<file path="config.mk">
export PLATFORM = ihp-sg13g2
export DESIGN_NAME = pc_counter
export DESIGN_NICKNAME = d
export VERILOG_FILES = /design/src/rtl/pc_counter_pkg.sv /design/src/rtl/pc_bit.sv /design/src/rtl/pc_counter.sv
export SDC_FILE = /design/constraint.sdc
export NUM_CORES = 1
export LEC_CHECK = 0
export BUFFER_PORTS_ARGS = -buffer_cell sg13g2_buf_2
export CAP_MARGIN = 20
export CORE_AREA = 18 18 81 84
export DETAILED_ROUTE_END_ITERATION = 8
export DIE_AREA = 0 0 99 102
export GPL_ROUTABILITY_DRIVEN = 0
export PLACE_DENSITY = 0.73
export SLEW_MARGIN = 10
export SYNTH_ARGS = -nofsm -noshare
export SYNTH_HDL_FRONTEND = slang
export SYNTH_SLANG_ARGS = --single-unit
</file>
<file path="constraint.sdc">
create_clock -name clk -period 1.84 [get_ports clk]
set_input_delay 0 -clock clk [delete_from_list [all_inputs] [get_ports clk]]
set_output_delay 0 -clock clk [all_outputs]
set_load 0.1 [all_outputs]
</file>
<file path="src/rtl/pc_counter_pkg.sv">
`default_nettype none
// ============================================================================
//  Module      : pc_counter_pkg
//  Description : Shared constants for the q2 program counter and the fetch
//                sequencer: address width and default dff output loading.
//  Revision    : 1.0  initial release
// ============================================================================
package pc_counter_pkg;

    // Address bus width of the q2 CPU.
    localparam int c_PC_WIDTH = 12;

    // Default number of loads hung on each dff q / nq pin.
    localparam int c_FANOUT_Q_DEFAULT  = 3;
    localparam int c_FANOUT_NQ_DEFAULT = 3;

endpackage : pc_counter_pkg
`default_nettype wire

</file>
<file path="src/rtl/pc_bit.sv">
`default_nettype none
// ============================================================================
//  Module      : pc_bit
//  Description : One program-counter slice. It holds one dff with an
//                asynchronous clear, a half-adder toggle stage and a 2:1
//                load/increment select. Carry ripples in through i_carry
//                and out through o_carry toward the MSB.
//  Revision    : 1.0  initial release
// ============================================================================
module pc_bit
    import pc_counter_pkg::*;
#(
    parameter int FANOUT_Q  = c_FANOUT_Q_DEFAULT,
    parameter int FANOUT_NQ = c_FANOUT_NQ_DEFAULT
) (
    input  logic clk,
    input  logic clr,
    input  logic i_inc,
    input  logic i_load,
    input  logic i_din,
    input  logic i_carry,
    output logic o_q,
    output logic o_nq,
    output logic o_carry
);

    logic r_q;
    logic w_toggle;
    logic w_inc_bit;
    logic w_d;

    // The fanout values size the dff output drive in the transistor netlist.
    // They have no logical effect, so the RTL only records them here. A dff
    // that drives no loads makes no sense, and that case builds nothing.
    if (FANOUT_Q < 1 || FANOUT_NQ < 1) begin : g_fanout_unloaded
    end

    // Half-adder slice: toggle when every lower bit is 1 and inc is asserted.
    always_comb begin
        w_toggle  = i_carry & i_inc;
        w_inc_bit = r_q ^ w_toggle;
        w_d       = i_load ? i_din : w_inc_bit;
        o_carry   = w_toggle & r_q;
    end

    // dff storage; clear acts immediately and overrides any clock edge.
    always_ff @(posedge clk or posedge clr) begin
        if (clr) begin
            r_q <= 1'b0;
        end else begin
            r_q <= w_d;
        end
    end

    // nq is the complementary dff output pin, not a separate stage.
    assign o_q  = r_q;
    assign o_nq = ~r_q;

endmodule : pc_bit
`default_nettype wire

</file>
<file path="src/rtl/pc_counter.sv">
`default_nettype none
// ============================================================================
//  Module      : pc_counter
//  Description : q2 program counter. It chains WIDTH pc_bit slices into a
//                ripple-carry counter with parallel load. Priority is
//                load > inc > hold. co flags the all-ones wrap on an
//                increment cycle and is suppressed during loads.
//  Revision    : 1.0  initial release
// ============================================================================
module pc_counter
    import pc_counter_pkg::*;
#(
    parameter int WIDTH     = c_PC_WIDTH,
    parameter int FANOUT_Q  = c_FANOUT_Q_DEFAULT,
    parameter int FANOUT_NQ = c_FANOUT_NQ_DEFAULT
) (
    input  logic             clk,
    input  logic             clr,
    input  logic             inc,
    input  logic             load,
    input  logic [WIDTH-1:0] din,
    output logic [WIDTH-1:0] q,
    output logic [WIDTH-1:0] nq,
    output logic             co
);

    // w_carry[i] is high when bits 0..i-1 are all ones and inc is asserted.
    logic [WIDTH:0] w_carry;

    assign w_carry[0] = 1'b1;

    for (genvar i = 0; i < WIDTH; i++) begin : g_bit
        pc_bit #(
            .FANOUT_Q  (FANOUT_Q),
            .FANOUT_NQ (FANOUT_NQ)
        ) u_bit (
            .clk     (clk),
            .clr     (clr),
            .i_inc   (inc),
            .i_load  (load),
            .i_din   (din[i]),
            .i_carry (w_carry[i]),
            .o_q     (q[i]),
            .o_nq    (nq[i]),
            .o_carry (w_carry[i+1])
        );
    end

    // Carry out only on a real increment past all ones; a load never wraps.
    assign co = w_carry[WIDTH] & ~load;

endmodule : pc_counter
`default_nettype wire

</file>
# Yosys cells after proc, flatten, opt, wreduce, memory -nomap -nowiden
# Index checks and enable logic that the tools add are counted.
dict set report totals {
  reg_bits 12
  in_bits 16
  out_inout_bits 25
  word_cells 73
}
dict set report classes {
  muxes 12
  n_bitwise 49
}
# cell count
set ops {}
lappend ops {{1-bit AND} 24}
lappend ops {{1-bit NOT} 13}
lappend ops {{1-bit two-way mux} 12}
lappend ops {{1-bit bitwise XOR} 12}

# Longest topological paths before layout
dict set report depth {
  word_depth 24
  ltp_mapped 5
  mapped_depth_nobuf 4
}

# Modules after synthesis
# Synthesis repeated with hierarchy kept, for this count alone.
dict set report unflattened {
  cells_unflattened 98
  hier_area_um2 1348.1
}
# module n_inst cells_per_inst area_each_um2 seq_area_each_um2
set by_module_without_submodules {}
lappend by_module_without_submodules {pc_bit 12 8 110.7 49.0}
lappend by_module_without_submodules {pc_counter 1 2 20.0 0.0}

# Least setup slack after synthesis
# No wires, ideal clock.
dict set report synth_timing {
  kind {reg2out}
  startpoint {register g_bit[0].u_bit.r_q}
  endpoint {output port co}
  arrival_time_ns 1.021
  required_ns 1.840
  path_slack_ns 0.819
  path_stages_with_launch 5
  n_path_buf 1
  path_cell_list {dfrbpq_1 > nand4_1 > buf_4 > nor3_2 > and4_1}
}
dict set report synth_via {
  elab_chain_len 24
}
# element line
set synth_rtl {}
lappend synth_rtl {{from (decl)} pc_bit.sv:27} ;# logic r_q;
lappend synth_rtl {{from (signal assigned)} pc_bit.sv:51} ;# r_q <= w_d;
lappend synth_rtl {{1-bit AND} pc_bit.sv:43} ;# o_carry = w_toggle & r_q;
lappend synth_rtl {{1-bit AND} pc_bit.sv:40} ;# w_toggle = i_carry & i_inc;
lappend synth_rtl {{1-bit AND} pc_bit.sv:43}
lappend synth_rtl {{1-bit AND} pc_bit.sv:40}
lappend synth_rtl {{1-bit AND} pc_bit.sv:43}
lappend synth_rtl {{1-bit AND} pc_bit.sv:40}
lappend synth_rtl {{1-bit AND} pc_bit.sv:43}
lappend synth_rtl {{1-bit AND} pc_bit.sv:40}
lappend synth_rtl {{[... 8 more ...]} -}
lappend synth_rtl {{1-bit AND} pc_bit.sv:43}
lappend synth_rtl {{1-bit AND} pc_bit.sv:40}
lappend synth_rtl {{1-bit AND} pc_bit.sv:43}
lappend synth_rtl {{1-bit AND} pc_bit.sv:40}
lappend synth_rtl {{1-bit AND} pc_bit.sv:43}
lappend synth_rtl {{1-bit AND} pc_bit.sv:40}
lappend synth_rtl {{1-bit AND} pc_bit.sv:43}
lappend synth_rtl {{1-bit AND} pc_counter.sv:50} ;# assign co = w_carry[WIDTH] & ~load;
lappend synth_rtl {{to (decl)} pc_counter.sv:24} ;# output logic co
# No other way between the ends.

# Worst setup path in the final report
# Same ends and word-level chain as after synthesis.

==> run metrics <==
starting density of the core 35.34%; Req. time, crit path 1.84 ns; grt ovf 0; via count 680; core area 4010 um2; Worst-Margin Slew 0.2233 ns; Unique masters post-synth 14; synthesized area per cell 13.50 um2; Critical Path Fanout Max 6; die span in y 102 um; Placed Instance Area 1606 um2; crit-path cells nand4_1, nor3_2, and4_1, buf_2; Layout Cell Area excl Fill 1829 um2; Routed Antenna Nets 0; Static Leak 145.1 nW; DR pass1 iterations 4; number of global-route vias before repair 691; Area Growth Syn to Fin 29.07%; Mapped Nets 121; Max Cap Viol 0; share of layout cells above drive strength 1 33.58%; Fmax 796.3 MHz; Cells on Worst Hold Path 2; WP data arrival 1.26 ns; CP max-delay cell dfrbpq_1; critical path launch point type flop; Inst Count DP 122; die area 10,100 um2; DR WL/cell 22.18 um; std cell rows 17; Critical Path Max Stage Delay 0.26 ns; max-fanout violation count 0; FF-to-FF path depth 5; sequential-to-total area share from yosys stat 41.49%; number of placed I/O pins 41; DIE WIDTH 99 um; Final Non-Filler Cells 137; Tmin final 1.256 ns; CP endpoint kind output pin; power per standard cell area 426.1 nW/um2; Reg clk slew, reported paths 0.06 ns; crit path kind reg2out; first-pass GRT wire length 4766 um; Max VDD drop 0.001480 V; CTS root buffer buf_2; H-tree Lvls 1; Fin Setup TNS 0 ns; Slew Viols, Final 0; Final Skew 0.002727 ns; post-cts sizing count 0; Tap Cells 0; Post-Synthesis Cells 105; GRT Resource Usage Total 4.380%; period utilization 68.25%; TritonCTS Buffers 3; Post-Place Setup Slack 0.7209 ns; ant diodes 0; setup bufs post-CTS 0; yosys warns 1; final hold violations 0; flop-to-flop setup slack 0.71 ns; DRC viols 0; CTS max path bufs 2; TritonCTS clock tree built; RSZ-0062 raised after global routing false; status finished, final reports clean; drt via density 4.964; clock latency on the worst-skew pair 0.17 ns; Layout fillers 263; post-detail-place hpwl 2487 um; Min-Delay Path Class in2reg; clock sinks 12; # port buffers 40; initial antenna violation count 0; relative slew slack 91.09%; Routed WL 3039 um; Setup WS post-layout 0.5842 ns; largest net degree at the start of global routing 9; Final setup viols 0; Nets 155; Hold Slack 0.01394 ns; max FFs per register 12; DRT iter0 DRCs 58; Cell Area, Synth 1417 um2; FF+latch count, synth 12
==> layout make-up <==
cell class                 count  area, um2  area share, %
clock buffer                   3      27.22          1.488
inverter                      14      76.20          4.167
multi-input combinational     51      542.5          29.66
sequential                    12      587.9          32.14
timing repair buffer          57      595.1          32.54
==> layout by cell type, fill, tap and decap left out <==
master / n
buf_2: 43
buf_1: 5
nor3_2: 1
nand4_1: 3
dlygate4sd3_1: 12
nor2_1: 3
o21ai_1: 12
and4_1: 1
xnor2_1: 12
nand3_1: 2
inv_1: 14
nor3_1: 2
dfrbpq_1: 12
nand2_1: 13
nor4_2: 2
==> worst max-delay path: cells and delay by family, from the launching register on <==
| family | cells | cell delay [ns] |
|---|---|---|
| buffers and inverters | 1 | 0.22 |
| and+or+nand+nor | 3 | 0.61 |
| DFF | 1 | 0.26 |
==> synth_stat cells, drive strengths merged <==
| library cell | n | area, um2 |
|---|---|---|
| and4 | 1 | 14.52 |
| buf | 28 | 210.5 |
| dfrbpq | 12 | 587.9 |
| inv | 14 | 76.20 |
| nand2 | 13 | 94.35 |
| nand3 | 2 | 18.14 |
| nand4 | 3 | 32.66 |
| nor2 | 3 | 21.77 |
| nor3 | 3 | 34.47 |
| nor4 | 2 | 43.55 |
| o21ai | 12 | 108.9 |
| xnor2 | 12 | 174.2 |
==> repair_timing <==
action / 4_1_cts / 5_1_grt
endpoints found under the hold margin: 12 / 0
endpoints found under the setup margin: 0 / 0
hold buffers: 12 / 0
==> layer usage <==
layer / vias up / routed length (um) / GRT usage, %
Metal5: - / 0 / 0
Metal3: 12 / 1421 / 7.098
Metal2: 289 / 1579 / 10.77
Metal1: 379 / - / -
Metal4: 0 / 38 / 0
==> path summary, 6_finish.rpt <==
kind / startpoint / endpoint
max in group asynchronous: clr / g_bit[0].u_bit.o_q
min reg2reg: g_bit[9].u_bit.o_q / g_bit[9].u_bit.o_q
max: g_bit[0].u_bit.o_q / co
min: load / g_bit[2].u_bit.o_q
max reg2reg: g_bit[0].u_bit.o_q / g_bit[9].u_bit.o_q
min in group asynchronous: clr / g_bit[10].u_bit.o_q
==> metrics by stage <==
| stage | total power, mW | utilization [%] |
|---|---|---|
| after global routing | 0.8076 | 45.61 |
| after global placement | 0.6850 | 40.05 |
| final | 0.7793 | 45.61 |
| after detailed placement | 0.6884 | 40.05 |
| after floorplan | 0.6429 | - |
| after CTS | 0.7855 | 45.61 |
==> cell families (layout without fill, tap and decap cells) <==
group                     Yosys count  in the layout  synth area share, %
buffers and inverters              42             74                20.23
DFF                                12             12                41.49
xor gates and xnor gates           12             12                12.29
AOI/OAI and AO/OA                  12             12                7.682
and+or+nand+nor                    27             27                18.31
==> power breakdown <==
| part | internal (mW) | switching (mW) |
|---|---|---|
| registers | 0.377 | 0.0196 |
| logic | 0.0694 | 0.231 |
| clock network | 0.0326 | 0.0500 |
| total | 0.479 | 0.300 |
Power figures use the tool's default switching activity.
